==> src/rtl/fpu_issue_if.sv <==
// Issue-stage bundle: decoder request, shared FP unit protocol and writeback handshake.
interface fpu_issue_if #(
    parameter int unsigned RD_W = 5
);
    logic            req_valid;
    logic            req_ready;
    logic [2:0]      req_op;
    logic [31:0]     req_a;
    logic [31:0]     req_b;
    logic [RD_W-1:0] req_rd;

    logic [31:0]     unit_adata;
    logic [31:0]     unit_bdata;
    logic [3:0]      unit_en;
    logic [3:0]      unit_done;
    logic [127:0]    unit_result;

    logic            wb_valid;
    logic            wb_ready;
    logic [31:0]     wb_data;
    logic [RD_W-1:0] wb_rd;
    logic            wb_err;

    logic            busy;

    // Environment side: decoder, arithmetic units and writeback.
    modport master (
        output req_valid, req_op, req_a, req_b, req_rd,
        output unit_done, unit_result,
        output wb_ready,
        input  req_ready, unit_adata, unit_bdata, unit_en,
        input  wb_valid, wb_data, wb_rd, wb_err, busy
    );

    // Issue stage side.
    modport slave (
        input  req_valid, req_op, req_a, req_b, req_rd,
        input  unit_done, unit_result,
        input  wb_ready,
        output req_ready, unit_adata, unit_bdata, unit_en,
        output wb_valid, wb_data, wb_rd, wb_err, busy
    );
endinterface

==> src/rtl/fpu_issue.sv <==
// Single-outstanding FP issue/collect stage: launches one unit op (or computes a
// sign-only op locally), waits for done with a timeout, and hands the result to writeback.
module fpu_issue #(
    parameter int unsigned RD_W    = 5,
    parameter int unsigned TIMEOUT = 1023
) (
    input  logic     clk,
    input  logic     rstn,
    fpu_issue_if.slave bus
);
    localparam int unsigned CNT_W = $clog2(TIMEOUT + 1);

    typedef enum logic [1:0] {
        S_IDLE,
        S_ISSUE,
        S_WAIT,
        S_WB
    } state_t;

    state_t          r_state;
    logic [1:0]      r_sel;
    logic [RD_W-1:0] r_rd;
    logic [31:0]     r_adata;
    logic [31:0]     r_bdata;
    logic [3:0]      r_en;
    logic            r_wb_valid;
    logic [31:0]     r_wb_data;
    logic            r_wb_err;
    logic [CNT_W-1:0] r_cnt;

    logic [6:0]      w_res_lsb;
    logic            w_sel_done;
    logic [31:0]     w_sel_result;
    logic            w_timeout;

    assign w_res_lsb    = {r_sel, 5'b00000};
    assign w_sel_done   = bus.unit_done[r_sel];
    assign w_sel_result = bus.unit_result[w_res_lsb +: 32];
    // Fires on the edge that would complete the TIMEOUT-th WAIT cycle.
    assign w_timeout    = (r_cnt == CNT_W'(TIMEOUT - 1));

    always_ff @(posedge clk or negedge rstn) begin
        if (!rstn) begin
            r_state    <= S_IDLE;
            r_sel      <= '0;
            r_rd       <= '0;
            r_adata    <= '0;
            r_bdata    <= '0;
            r_en       <= '0;
            r_wb_valid <= 1'b0;
            r_wb_data  <= '0;
            r_wb_err   <= 1'b0;
            r_cnt      <= '0;
        end else begin
            case (r_state)
                S_IDLE: begin
                    if (bus.req_valid) begin
                        r_sel   <= bus.req_op[1:0];
                        r_rd    <= bus.req_rd;
                        r_adata <= bus.req_a;
                        r_bdata <= bus.req_b;
                        if (!bus.req_op[2]) begin
                            r_en    <= 4'b0001 << bus.req_op[1:0];
                            r_state <= S_ISSUE;
                        end else begin
                            r_wb_valid <= 1'b1;
                            r_wb_err   <= 1'b0;
                            r_state    <= S_WB;
                            case (bus.req_op[1:0])
                                2'b00:   r_wb_data <= {~bus.req_a[31], bus.req_a[30:0]};
                                2'b01:   r_wb_data <= {1'b0, bus.req_a[30:0]};
                                2'b10:   r_wb_data <= bus.req_a;
                                default: begin
                                    r_wb_data <= '0;
                                    r_wb_err  <= 1'b1;
                                end
                            endcase
                        end
                    end
                end
                // en must be a single-cycle pulse or the unit would restart.
                S_ISSUE: begin
                    r_en    <= '0;
                    r_cnt   <= '0;
                    r_state <= S_WAIT;
                end
                S_WAIT: begin
                    if (w_sel_done) begin
                        r_wb_data  <= w_sel_result;
                        r_wb_err   <= 1'b0;
                        r_wb_valid <= 1'b1;
                        r_state    <= S_WB;
                    end else if (w_timeout) begin
                        r_wb_data  <= '0;
                        r_wb_err   <= 1'b1;
                        r_wb_valid <= 1'b1;
                        r_state    <= S_WB;
                    end else begin
                        r_cnt <= r_cnt + CNT_W'(1);
                    end
                end
                S_WB: begin
                    if (bus.wb_ready) begin
                        r_wb_valid <= 1'b0;
                        r_state    <= S_IDLE;
                    end
                end
                default: r_state <= S_IDLE;
            endcase
        end
    end

    assign bus.req_ready  = (r_state == S_IDLE);
    assign bus.busy       = (r_state != S_IDLE);
    assign bus.unit_adata = r_adata;
    assign bus.unit_bdata = r_bdata;
    assign bus.unit_en    = r_en;
    assign bus.wb_valid   = r_wb_valid;
    assign bus.wb_data    = r_wb_data;
    assign bus.wb_rd      = r_rd;
    assign bus.wb_err     = r_wb_err;
endmodule
==> src/flat_wrapper.sv <==
// flat-port wrapper written by rule: the top's interface ports become plain ports
module fpu_issue_flat 
#(
    parameter int unsigned RD_W    = 5,
    parameter int unsigned TIMEOUT = 1023
)
  (clk, rstn, bus_req_valid, bus_req_op, bus_req_a, bus_req_b, bus_req_rd, bus_unit_done, bus_unit_result, bus_wb_ready, bus_req_ready, bus_unit_adata, bus_unit_bdata, bus_unit_en, bus_wb_valid, bus_wb_data, bus_wb_rd, bus_wb_err, bus_busy);
  fpu_issue_if #(.RD_W(RD_W)) bus_i ();
  input  logic clk;
  input  logic rstn;
  input wire logic [$bits(bus_i.req_valid)-1:0] bus_req_valid;
  input wire logic [$bits(bus_i.req_op)-1:0] bus_req_op;
  input wire logic [$bits(bus_i.req_a)-1:0] bus_req_a;
  input wire logic [$bits(bus_i.req_b)-1:0] bus_req_b;
  input wire logic [$bits(bus_i.req_rd)-1:0] bus_req_rd;
  input wire logic [$bits(bus_i.unit_done)-1:0] bus_unit_done;
  input wire logic [$bits(bus_i.unit_result)-1:0] bus_unit_result;
  input wire logic [$bits(bus_i.wb_ready)-1:0] bus_wb_ready;
  output wire logic [$bits(bus_i.req_ready)-1:0] bus_req_ready;
  output wire logic [$bits(bus_i.unit_adata)-1:0] bus_unit_adata;
  output wire logic [$bits(bus_i.unit_bdata)-1:0] bus_unit_bdata;
  output wire logic [$bits(bus_i.unit_en)-1:0] bus_unit_en;
  output wire logic [$bits(bus_i.wb_valid)-1:0] bus_wb_valid;
  output wire logic [$bits(bus_i.wb_data)-1:0] bus_wb_data;
  output wire logic [$bits(bus_i.wb_rd)-1:0] bus_wb_rd;
  output wire logic [$bits(bus_i.wb_err)-1:0] bus_wb_err;
  output wire logic [$bits(bus_i.busy)-1:0] bus_busy;
  assign bus_i.req_valid = bus_req_valid;
  assign bus_i.req_op = bus_req_op;
  assign bus_i.req_a = bus_req_a;
  assign bus_i.req_b = bus_req_b;
  assign bus_i.req_rd = bus_req_rd;
  assign bus_i.unit_done = bus_unit_done;
  assign bus_i.unit_result = bus_unit_result;
  assign bus_i.wb_ready = bus_wb_ready;
  assign bus_req_ready = bus_i.req_ready;
  assign bus_unit_adata = bus_i.unit_adata;
  assign bus_unit_bdata = bus_i.unit_bdata;
  assign bus_unit_en = bus_i.unit_en;
  assign bus_wb_valid = bus_i.wb_valid;
  assign bus_wb_data = bus_i.wb_data;
  assign bus_wb_rd = bus_i.wb_rd;
  assign bus_wb_err = bus_i.wb_err;
  assign bus_busy = bus_i.busy;
  fpu_issue #(.RD_W(RD_W), .TIMEOUT(TIMEOUT)) u_core (.clk(clk), .rstn(rstn), .bus(bus_i));
endmodule
==> config.mk <==
export PLATFORM = asap7
export DESIGN_NAME = fpu_issue_flat
export DESIGN_NICKNAME = d
export VERILOG_FILES = /design/src/rtl/fpu_issue_if.sv /design/src/rtl/fpu_issue.sv /design/src/flat_wrapper.sv
export SDC_FILE = /design/constraint.sdc
export NUM_CORES = 1
export LEC_CHECK = 0
export BUFFER_PORTS_ARGS = -buffer_cell BUFx2_ASAP7_75t_R
export CORE_ASPECT_RATIO = 1.25
export CORE_UTILIZATION = 51
export CORNER = BC
export DETAILED_ROUTE_END_ITERATION = 8
export GPL_TIMING_DRIVEN = 0
export MAX_ROUTING_LAYER = M5
export PLACE_DENSITY = 0.85
export SYNTH_ARGS = -nofsm -noshare
export SYNTH_HDL_FRONTEND = slang
export SYNTH_SLANG_ARGS = --single-unit
==> constraint.sdc <==
# times in ps, capacitances in fF
create_clock -name clk -period 280 [get_ports clk]
set_input_delay 42 -clock clk [delete_from_list [all_inputs] [get_ports clk]]
set_output_delay 42 -clock clk [all_outputs]
set_load 10 [all_outputs]
# Word-level counts from Yosys, hierarchy flattened
# Index checks and enable logic that the tools add are counted.
totals:
  inputBits: 208
  reg_bits: 121
  out_inout_bits: 109
classes:
  n_reduce_logical: 14
  n_bitwise: 1
  shifts: 2
  magnitude_cmp: 1
  mux: 31
  add_sub_neg: 1
  eq_ne: 13
ops:
  columns: ["cell", "n"]
  rows:
  - ["32-bit two-way mux", 4]
  - ["128-bit by 8-bit variable part select with 32-bit output", 1]
  - ["32-bit one-hot mux with 3 select lines", 1]
  - ["32-bit one-hot mux with 2 select lines", 1]
  - ["10-bit two-way mux", 2]
  - ["10-bit one-hot mux with 2 select lines", 1]
  - ["2-bit != test, second input constant", 6]
  - ["10-bit by 1-bit adder with 10-bit output, second input constant", 1]
  - ["10-bit == test, second input constant", 1]
  - ["1-bit two-way mux", 10]
  - ["2-bit two-way mux", 5]
  - ["3-bit AND reduction", 3]
  - ["4-bit two-way mux", 2]
  - ["2-bit one-hot mux with 4 select lines", 1]
  - ["4-bit one-hot mux with 2 select lines", 1]
  - ["2-bit nonzero test", 4]
  - ["2-bit == test, second input constant", 3]
  - ["5-bit AND reduction", 1]
  - ["2-bit by 1-bit == test with 1-bit output, second input constant", 2]
  - ["2-bit zero test", 2]
  - ["4-bit AND reduction", 1]
  - ["1-bit by 2-bit left shift with 4-bit output, first input constant", 1]
  - ["2-bit by 3-bit < comparator with 1-bit output, second input constant", 1]
  - ["3-bit by 1-bit != test with 1-bit output, second input constant", 1]
  - ["7 further kinds", 7]

# Depth between registers and ports, before layout
# Gate-level depths: netlist of the first run.
logic_depth:
  depth_word: 6
  mapped_depth: 8
  mapped_depth_nobuf: 5

# Worst setup path after synthesis of the first run
# No wires, ideal clock.
synth_path:
  kind: "reg-to-reg"
  startpoint: "register u_core.r_state[0]"
  endpoint: "register u_core.r_wb_data[0] (netlist: u_core.bus.wb_data[0])"
  arrival_ps: 204.5
  path_buffers: 3
  path_stages_with_launch: 9
  path_slack_ps: 60.5
  synth_period_minus_slack_ps: 219.5
  t_required_ps: 265.0
  cell_sequence: "DFFASRHQNx1 -> BUFx2 -> NAND2x1 -> OR2x2 -> INVx1 -> OR3x1 -> BUFx6f -> BUFx12f -> AOI21x1"
synth_between:
  elab_chain_cells: 3
synth_rtl:
  columns: ["element", "line_no", "rtl"]
  rows:
  - ["start: declaration", "fpu_issue.sv:20", "state_t r_state;"]
  - ["start signal: assignment", "fpu_issue.sv:44", "r_state <= S_IDLE;"]
  - ["start signal: assignment", "fpu_issue.sv:64", "r_state <= S_ISSUE;"]
  - ["start signal: assignment", "fpu_issue.sv:68", "r_state <= S_WB;"]
  - ["2-bit == test / 2-bit zero test (equally long branches)", "fpu_issue.sv:55", "case (r_state)"]
  - ["3-bit by 1-bit != test with 1-bit output (no line) (tied with other cells)", null, null]
  - ["4-bit AND reduction (no line)", null, null]
  - ["end signal: assignment", "fpu_issue.sv:70", "2'b00: r_wb_data <= {~bus.req_a[31], bus.req_a[30:0]};"]
  - ["end signal: assignment", "fpu_issue.sv:71", "2'b01: r_wb_data <= {1'b0, bus.req_a[30:0]};"]
  - ["end signal: assignment", "fpu_issue.sv:72", "2'b10: r_wb_data <= bus.req_a;"]
  - ["end: declaration", "fpu_issue.sv:27", "logic [31:0] r_wb_data;"]
# Several ways; a longest one is shown, not always the timed one.
# A chain may end at the register's enable or synchronous reset.

# Worst setup path in the final report of the first run
layout_path:
  startpoint: "register u_core.r_sel[1]"
  endpoint: "register u_core.r_wb_data[12] (netlist: u_core.bus.wb_data[12])"
layout_between:
  elab_chain_cells: 4
layout_rtl:
  columns: ["element", "line_no", "rtl"]
  rows:
  - ["start: declaration", "fpu_issue.sv:21", "logic [1:0] r_sel;"]
  - ["start signal: assignment", "fpu_issue.sv:58", "r_sel <= bus.req_op[1:0];"]
  - ["branches (longest 4 deep; another with 128-bit by 8-bit variable part select with 32-bit output)", null, null]
# Parallel ways; which one is timed is not known. The select of a mux whose other input is x is not followed.

==> results of run 1 <==
==> cell families (layout without fill, tap and decap cells) <==
logic type | after synthesis | count (layout) | share of synthesized area, %
flops | 121 | 121 | 42.4
other cells | 1 | 121 | 0.0404
simple gates | 275 | 275 | 24.2
compound gates | 204 | 204 | 20.2
xor+xnor | 1 | 1 | 0.148
buf+inv | 257 | 681 | 13.0
==> flip-flops by register name, summed over array words and instances, names as in the netlist <==
register               flops
u_core.r_state             2
u_core.bus.unit_bdata     32
u_core.bus.wb_rd           5
u_core.r_sel               2
u_core.bus.unit_adata     32
u_core.r_cnt              10
u_core.bus.unit_en         4
u_core.bus.wb_err          1
u_core.bus.wb_valid        1
u_core.bus.wb_data        32
==> cell type report <==
cell class | instances | area [um^2] | share of cell area, %
Sequential cell | 121 | 45.9 | 30.3
Tap cell | 120 | 3.50 | 2.31
Timing Repair Buffer | 392 | 29.1 | 19.2
Buffer | 67 | 5.70 | 3.77
Tie cell | 121 | 5.29 | 3.50
Clock inverter | 11 | 1.01 | 0.665
Clock buffer | 21 | 4.14 | 2.74
Multi-Input combinational cell | 480 | 48.3 | 31.9
Inverter | 190 | 8.34 | 5.51
==> stage by stage <==
stage / instance area [um^2] / std cells
after global placement: 140 / 1415
final: 151 / 1523
after CTS: 151 / 1523
after global routing: 151 / 1523
after detailed placement: 141 / 1417
after floorplan: 114 / 979
==> power by group through the flow <==
stage	Combinational, mW	Sequential (mW)	Clock (mW)
CTS	3.69	1.35	0.746
global placement	3.62	1.36	0
global route	3.81	1.37	0.765
floorplan	2.95	1.34	0
detailed placement	3.65	1.36	0
finish	3.70	1.36	0.745
==> layer usage <==
layer,up-vias,GRT usage (%),share of wire [%]
M1,3783,-,-
M2,5280,30.2,32
M7,-,-,0
M5,0,5.81,6.6
M6,0,-,0
M4,211,3.54,12
M3,866,29.9,50
==> worst paths after layout <==
path,endpoint,cells past startpoint
worst max-delay path,u_core.bus.wb_data[12],8
worst min-delay path,u_core.r_sel[0],2
worst max register to register,u_core.bus.wb_data[12],8
worst min register to register,u_core.bus.wb_err,1
max in group asynchronous,u_core.bus.wb_data[14],4
min in group asynchronous,u_core.bus.unit_bdata[9],3
==> synth_stat cells, types with 3 or more instances <==
master and instances:
AO21x1 83, AND3x1 9, AOI21x1 32, AND4x1 5
OR5x1 34, BUFx6f 3, AND2x2 3, OR3x1 6
OAI21x1 5, NOR2x1 75, AO22x1 5, DFFASRHQNx1 121
BUFx12f 3, BUFx2 59, AND5x1 32, OA21x2 4
NAND2x1 103, OR2x2 4, INVx1 188, OA211x2 66
==> critical path, stage by stage (launching register included) <==
cell,delay (ps)
DFFASRHQNx1,39
BUFx3,22
INVx2,15
AO211x2,23
AOI221x1,43
OR3x1,35
BUFx6f,19
BUFx12f,16
AOI21x1,10
==> impl_metrics.yaml, run 1 <==
pwr:
  pwr-share-comb_pct: 63.8
  swShare_pct: 50.0
  switching_power_mw: 2.90
  p_leak_nw: 75.2
  p_total_mw: 5.80
  peakVddDrop_uv: 10600
  clockPowerShare_pct: 12.8
  internal_power_mw: 2.90
  seq_power_share_pct: 23.4
  powerDensity_nw_per_um2: 38300
clock_network:
  numCtsBuffers: 17
  postCtsSetupBuffers: 0
  clockBufferDepth: 2
  insertion_delay_ps: 61
  cts_tree: "built"
  root_buffer: "BUFx4"
  cts.sinks: 121
  clkSlewWorstSetupHoldPaths_ps: 11
  postCtsHoldBufs: 74
  ctsResizeCount: 0
  htreeDepth: 4
grt:
  grt_usage_pct: 18.5
  grt-ovfl-total: 0
  grt_pass1_vias: 9618
  grt_pass1_wl_mm: 4.99
  grt_max_degree: 49
layout:
  layout-drive-gt1-share_pct: 41.1
  finish.utilization_pct: 72.0
  syn2layout_area_growth_pct: 39.7
  layout_commonest_cell: "BUFx2"
  final_cell_mix: "BUFx2, INVx1, DFFASRHQNx1, TIEHIx1, NAND2x1"
  num_antenna_cells: 0
  fill_cells: 1052
  nets: 1598
routing:
  antenna_left: 0
  firstDrtPassIters: 4
  wl_per_cell_um: 2.15
  drt_wl_total_mm: 3.27
  via_per_inst: 6.66
  first_iter_violations: 235
  via_count: 10100
  wl_m2_mm: 1.03
  wl_m3_mm: 1.63
  drc: 0
  dr_wl_m4_um: 390
timing:
  rsz0062_at_grt: "no"
  slew_headroom_pct: 61.5
  hold_viol_final: 0
  setup_violations: 0
  worstMarginPinSlew_ps: 123
  fin_crit_sh_pct: 88.0
  whs_ps: 3.34
  maxClockFrequency_mhz: 4060
  setup_ws_ps: 33.6
  finClkSkew_ps: 3.71
  finalSetupTns_ps: 0
  final.min_clock_period_ps: 246
  slew_viol_final: 0
critical_path:
  crit_start: "u_core.r_sel[1]"
  r2r_start: "u_core.r_sel[1]"
  r2r_setup_slack_ps: 34
  path_class: "register to register"
  cp-start-kind: "register"
  critPathArrivalTime_ps: 292
  end_kind: "register"
  path_max_fanout: 10
  required_ps: 325
floorplanning:
  start_util_pct: 51.6
  coreArea_um2: 210
  num_rows: 60
  die_x_um: 15.0
  die_height_um: 18.3
  die-area_um2: 275
  pin_count: 317
yosys:
  ys_ff_latch: 121
  synth_area_leaders: "DFFASRHQNx1, NAND2x1, INVx1"
  async_flop_share_pct: 100
  synth_area_leader_cell: "DFFASRHQNx1"
  synth_warnings: 1
  synth.avg_cell_area_um2: 0.126
  synthesis.instances: 859
  synth.top_cell.area_share_pct: 42.4
  synth_area_um2: 108
  synth-seq-area-share_pct: 42.4
  synth.distinct_cells: 33
  synth_flop_cell: "DFFASRHQNx1"
place:
  gp_congestion: 0.606
  portBuffers: 316
  dpl.hpwl_mm: 2.50
  dp_slack_ps: 40.7
min_path:
  holdCritStartpoint: "bus_req_op[0]"
  hold_class: "primary input to register"
run:
  cap_violations: 0
outcome:
  status: "finished clean"
(Power assumes the default switching activity.)
==> run 2: changes to the inputs <==
==> constraint.sdc (replaced) <==
# times in ps, capacitances in fF
create_clock -name clk -period 250 [get_ports clk]
set_input_delay 37.5 -clock clk [delete_from_list [all_inputs] [get_ports clk]]
set_output_delay 37.5 -clock clk [all_outputs]
set_load 10 [all_outputs]
==> run 2 against run 1 <==
Critical path depth did not move. Via count grew 3.9%. Register-to-register slack worse by 14 ps. Design area increased by 1.6%. Core utilization increased by 1.1 points. Power rose by 13%. First-iteration DRC count rose by 7.2%. Die area unchanged. Cell count up 2.1%. Critical path type unchanged. Critical endpoint is now u_core.bus.wb_data[15]. Highest routed layer unchanged.
==> impl_metrics.yaml, run 2 (synthesized netlist as in run 1, its figures left out) <==
place:
  place_inst: 1417
  gp_congestion: 0.606
  portBuffers: 316
  dp_slack_ps: 10.7
  dpl-instance-area_um2: 141
  dpl.hpwl_mm: 2.50
pwr:
  switching_power_mw: 3.27
  swShare_pct: 50.0
  seq_power_share_pct: 23.2
  clockPowerShare_pct: 12.8
  peakVddDrop_uv: 12400
  internal_power_mw: 3.27
  p_total_mw: 6.53
  p_leak_nw: 76.7
  powerDensity_nw_per_um2: 42500
  pwr-share-comb_pct: 64.0
timing:
  setup_violations: 0
  slew_headroom_pct: 62.3
  finClkSkew_ps: 3.88
  hold_viol_final: 0
  rsz0062_at_grt: "no"
  maxClockFrequency_mhz: 4340
  fin_crit_sh_pct: 92.1
  setup_ws_ps: 19.7
  slew_viol_final: 0
  worstMarginPinSlew_ps: 121
  final.min_clock_period_ps: 230
  finalSetupTns_ps: 0
layout:
  final_cell_mix: "BUFx2, INVx1, DFFASRHQNx1, TIEHIx1, NAND2x1"
  layout-drive-gt1-share_pct: 42.4
  syn2layout_area_growth_pct: 41.9
  design_area_um2: 154
  layout_commonest_cell: "BUFx2"
  nets: 1630
  num_antenna_cells: 0
  final_cells: 1555
  fill_cells: 1007
routing:
  first_iter_violations: 252
  via_per_inst: 6.78
  drc: 0
  drt_wl_total_mm: 3.37
  firstDrtPassIters: 4
  antenna_left: 0
  wl_per_cell_um: 2.16
  via_count: 10500
floorplanning:
  die_height_um: 18.3
  die_x_um: 15.0
  coreArea_um2: 210
  pin_count: 317
  num_rows: 60
  die-area_um2: 275
  start_util_pct: 51.6
outcome:
  status: "finished clean"
critical_path:
  cp-start-kind: "register"
  critPathArrivalTime_ps: 276
  path_max_fanout: 10
  critPathSlowestCell: "DFFASRHQNx1"
  end_kind: "register"
  cp_cell_sequence: "BUFx6f > BUFx3 > BUFx2 > NAND2x1 > OA211x2 > OR5x1 > AND5x1 > AOI21x1"
  path_class: "register to register"
  required_ps: 296
  max_stage_delay_ps: 42
clock_network:
  clkSlewWorstSetupHoldPaths_ps: 11
  cts_tree: "built"
  clockBufferDepth: 2
  htreeDepth: 4
  numCtsBuffers: 17
  cts.sinks: 121
  ctsResizeCount: 0
  root_buffer: "BUFx4"
  insertion_delay_ps: 61
grt:
  grt_pass1_wl_mm: 5.09
  grt_max_degree: 49
  grt-ovfl-total: 0
  grt_pass1_vias: 9844
  grt_usage_pct: 18.9
min_path:
  hold_class: "primary input to register"
run:
  cap_violations: 0
[run 2: worst paths after layout]
| kind | start | endpoint | slack, ps | cells after the start |
|---|---|---|---|---|
| setup / recovery | u_core.r_sel[0] | u_core.bus.wb_data[15] | 20 | 8 |
| hold / removal | bus_req_b[16] | u_core.bus.unit_bdata[16] | 2 | 3 |
| setup reg to reg | u_core.r_sel[0] | u_core.bus.wb_data[15] | 20 | 8 |
| hold reg to reg | u_core.bus.wb_err | u_core.bus.wb_err | 39 | 1 |
| max in group asynchronous | rstn | u_core.bus.wb_data[14] | 192 | 4 |
| min in group asynchronous | rstn | u_core.bus.unit_adata[0] | 10 | 4 |
[run 2: timing repair]
item,in CTS,in global routing
endpoints found under the setup margin,0,23
hold buffers,98,5
setup buffers,0,3
endpoints found under the hold margin,100,5
[run 2: layout make-up]
| type | instances | area (um^2) | share of cell area, % |
|---|---|---|---|
| buffer | 67 | 5.70 | 3.71 |
| clock buffer | 21 | 4.14 | 2.70 |
| clock inverter | 11 | 1.01 | 0.655 |
| inverter | 190 | 8.34 | 5.43 |
| multi-input combinational | 480 | 48.3 | 31.5 |
| sequential | 121 | 45.9 | 29.9 |
| tap | 120 | 3.50 | 2.28 |
| tie | 121 | 5.29 | 3.45 |
| timing repair buffer | 424 | 31.5 | 20.5 |
[run 2: layer usage]
layer	wire (um)	vias up	GRT usage [%]
M4	419	223	3.56
M1	-	3847	-
M3	1700	971	31.1
M5	213	0	5.71
M2	1040	5495	30.5
M7	0	-	-
M6	0	0	-
[run 2: worst max-delay path, delay by kind of cell (launching register included)]
| family | cells | cell delay [ps] |
|---|---|---|
| compound gates | 2 | 36 |
| buf+inv | 3 | 70 |
| flops | 1 | 42 |
| simple gates | 3 | 63 |
[run 2: per-stage QoR]
step	hold WS [ps]	util (%)
after floorplan	20.6	-
after global placement	38.2	66.7
after detailed placement	38.7	67.0
after CTS	0.0169	72.9
after global routing	0.279	73.2
final	2.13	73.2
[run 2: power groups by stage]
stage | sequential [mW] | clock (mW) | combinational (mW)
floorplan | 1.50 | 0 | 3.31
global placement | 1.52 | 0 | 4.05
detailed placement | 1.53 | 0 | 4.09
CTS | 1.51 | 0.836 | 4.14
global route | 1.54 | 0.856 | 4.30
finish | 1.52 | 0.836 | 4.18
==> run 3: changes to the inputs <==
--- a/config.mk
+++ b/config.mk
@@ -12,7 +12,8 @@
 export DETAILED_ROUTE_END_ITERATION = 8
 export GPL_TIMING_DRIVEN = 0
 export MAX_ROUTING_LAYER = M5
-export PLACE_DENSITY = 0.85
+export PLACE_DENSITY = 0.9
+export SKIP_LAST_GASP = 1
 export SYNTH_ARGS = -nofsm -noshare
 export SYNTH_HDL_FRONTEND = slang
 export SYNTH_SLANG_ARGS = --single-unit
==> run 3 against run 2 <==
Core utilization is 0.27 points higher. Cell count is 0.45% higher. Critical endpoint is now u_core.bus.wb_data[7]. Power is 0.30% higher. Clock-buffer cell count is 1 lower. Critical path type unchanged. Critical path depth stayed put.
==> impl_metrics.yaml, run 3 (synthesized netlist as in run 1, its figures left out) <==
outcome:
  status: "finished clean"
critical_path:
  r2r_start: "u_core.r_sel[0]"
  path_max_fanout: 10
  max_stage_delay_ps: 42
  critPathSlowestCell: "DFFASRHQNx1"
  crit_start: "u_core.r_sel[0]"
  path_class: "register to register"
  cp_cell_sequence: "BUFx6f > BUFx3 > BUFx2 > NAND2x1 > OA211x2 > OR5x1 > AND5x1 > AOI21x1"
  critPathArrivalTime_ps: 276
  required_ps: 296
  r2r_setup_slack_ps: 20
  cp-start-kind: "register"
  end_kind: "register"
  critical_path_buf_inv_count: 3
  cp_top_family: "buffers and inverters"
clock_network:
  clkSlewWorstSetupHoldPaths_ps: 13
  clockBufferDepth: 2
  root_buffer: "BUFx4"
  cts.sinks: 121
  numCtsBuffers: 17
  insertion_delay_ps: 61
  cts_tree: "built"
  htreeDepth: 4
timing:
  final.min_clock_period_ps: 230
  hold_viol_final: 0
  finClkSkew_ps: 3.40
  worstMarginPinSlew_ps: 96.6
  maxClockFrequency_mhz: 4360
  rsz0062_at_grt: "no"
  fin_crit_sh_pct: 91.8
  slew_headroom_pct: 69.8
  finalSetupTns_ps: 0
  setup_violations: 0
  slew_viol_final: 0
routing:
  via_per_inst: 6.93
  firstDrtPassIters: 4
  antenna_left: 0
  drt_wl_total_mm: 3.61
  drc: 0
  first_iter_violations: 275
  via_count: 10800
  wl_per_cell_um: 2.31
place:
  dpl.hpwl_mm: 2.53
  portBuffers: 316
  gp_congestion: 0.626
floorplanning:
  die_height_um: 18.3
  coreArea_um2: 210
  pin_count: 317
  die_x_um: 15.0
  start_util_pct: 51.6
  num_rows: 60
  die-area_um2: 275
pwr:
  peakVddDrop_uv: 12200
  p_leak_nw: 76.8
  p_total_mw: 6.55
  powerDensity_nw_per_um2: 42500
grt:
  grt_pass1_wl_mm: 5.36
  grt-ovfl-total: 0
  grt_pass1_vias: 10000
  grt_usage_pct: 20.1
  grt_max_degree: 57
min_path:
  holdCritStartpoint: "bus_req_a[4]"
  hold_class: "primary input to register"
layout:
  syn2layout_area_growth_pct: 42.4
  layout-drive-gt1-share_pct: 42.6
  nets: 1637
  layout_commonest_cell: "BUFx2"
  num_antenna_cells: 0
  final_cell_mix: "BUFx2, INVx1, DFFASRHQNx1, TIEHIx1, NAND2x1"
run:
  cap_violations: 0
==> run 3: cell types whose count changed in the layout (fill, tap and decap cells not counted), sizes merged <==
cell	change
CKINVDC	+1
BUF	+6
==> run 3: timing repair <==
action / CTS / global route
setup endpoints to repair: 0 / 6
setup buffers: 0 / 1
hold buffers: 108 / 4
gates resized for setup: 0 / 0
hold endpoints to repair: 94 / 4
==> run 3: final cells by class <==
cell class / count / area, um^2
repair buffers: 431 / 31.9
plain buffers: 67 / 5.70
multi-input cells: 480 / 48.3
fillers: 906 / 55.8
flip-flops and latches: 121 / 45.9
clock inverters: 12 / 1.28
clock buffers: 20 / 3.95
well taps: 120 / 3.50
inverters: 190 / 8.34
tie cells: 121 / 5.29
==> run 3: per-layer routing <==
layer / share of wire [%] / global-route usage [%] / wire, um
M7: 0 / - / 0
M6: 0 / - / 0
M5: 7.1 / 7.16 / 256
M4: 13 / 4.30 / 469
M3: 51 / 32.9 / 1860
M2: 28 / 31.0 / 1030
==> run 3: worst reg2reg max path, delay by kind of cell (launching register included) <==
| family | cells | stage delay, ps |
|---|---|---|
| buf+inv | 3 | 71 |
| simple gates | 3 | 68 |
| flops | 1 | 42 |
| compound gates | 2 | 35 |
==> run 3: worst paths after layout <==
path | endpoint | cells after the start
max | u_core.bus.wb_data[7] | 8
min | u_core.bus.unit_adata[4] | 3
max reg2reg | u_core.bus.wb_data[7] | 8
min reg2reg | u_core.bus.wb_data[28] | 1
max in group asynchronous | u_core.bus.unit_adata[28] | 4
min in group asynchronous | u_core.bus.unit_bdata[30] | 4
==> run 3: where the power goes <==
group          internal [mW]  switching (mW)  total, mW  leakage [nW]
logic                   1.53            2.68       4.20          58.2
clock network          0.470           0.351      0.821          4.55
registers               1.25           0.281       1.53          14.0
==> run 3: through the flow <==
step                std cells  hold slack, ps  setup WS (ps)  cell area (um^2)  util (%)
detailed placement       1417            39.1           13.2               141      67.0
global placement         1415            38.2           15.4               140      66.7
finish                   1562            1.77           20.5               154      73.4
floorplan                 979            20.6           30.5               114         -
CTS                      1557         0.00375           8.70               154      73.3
global route             1562          0.0431           14.0               154      73.4
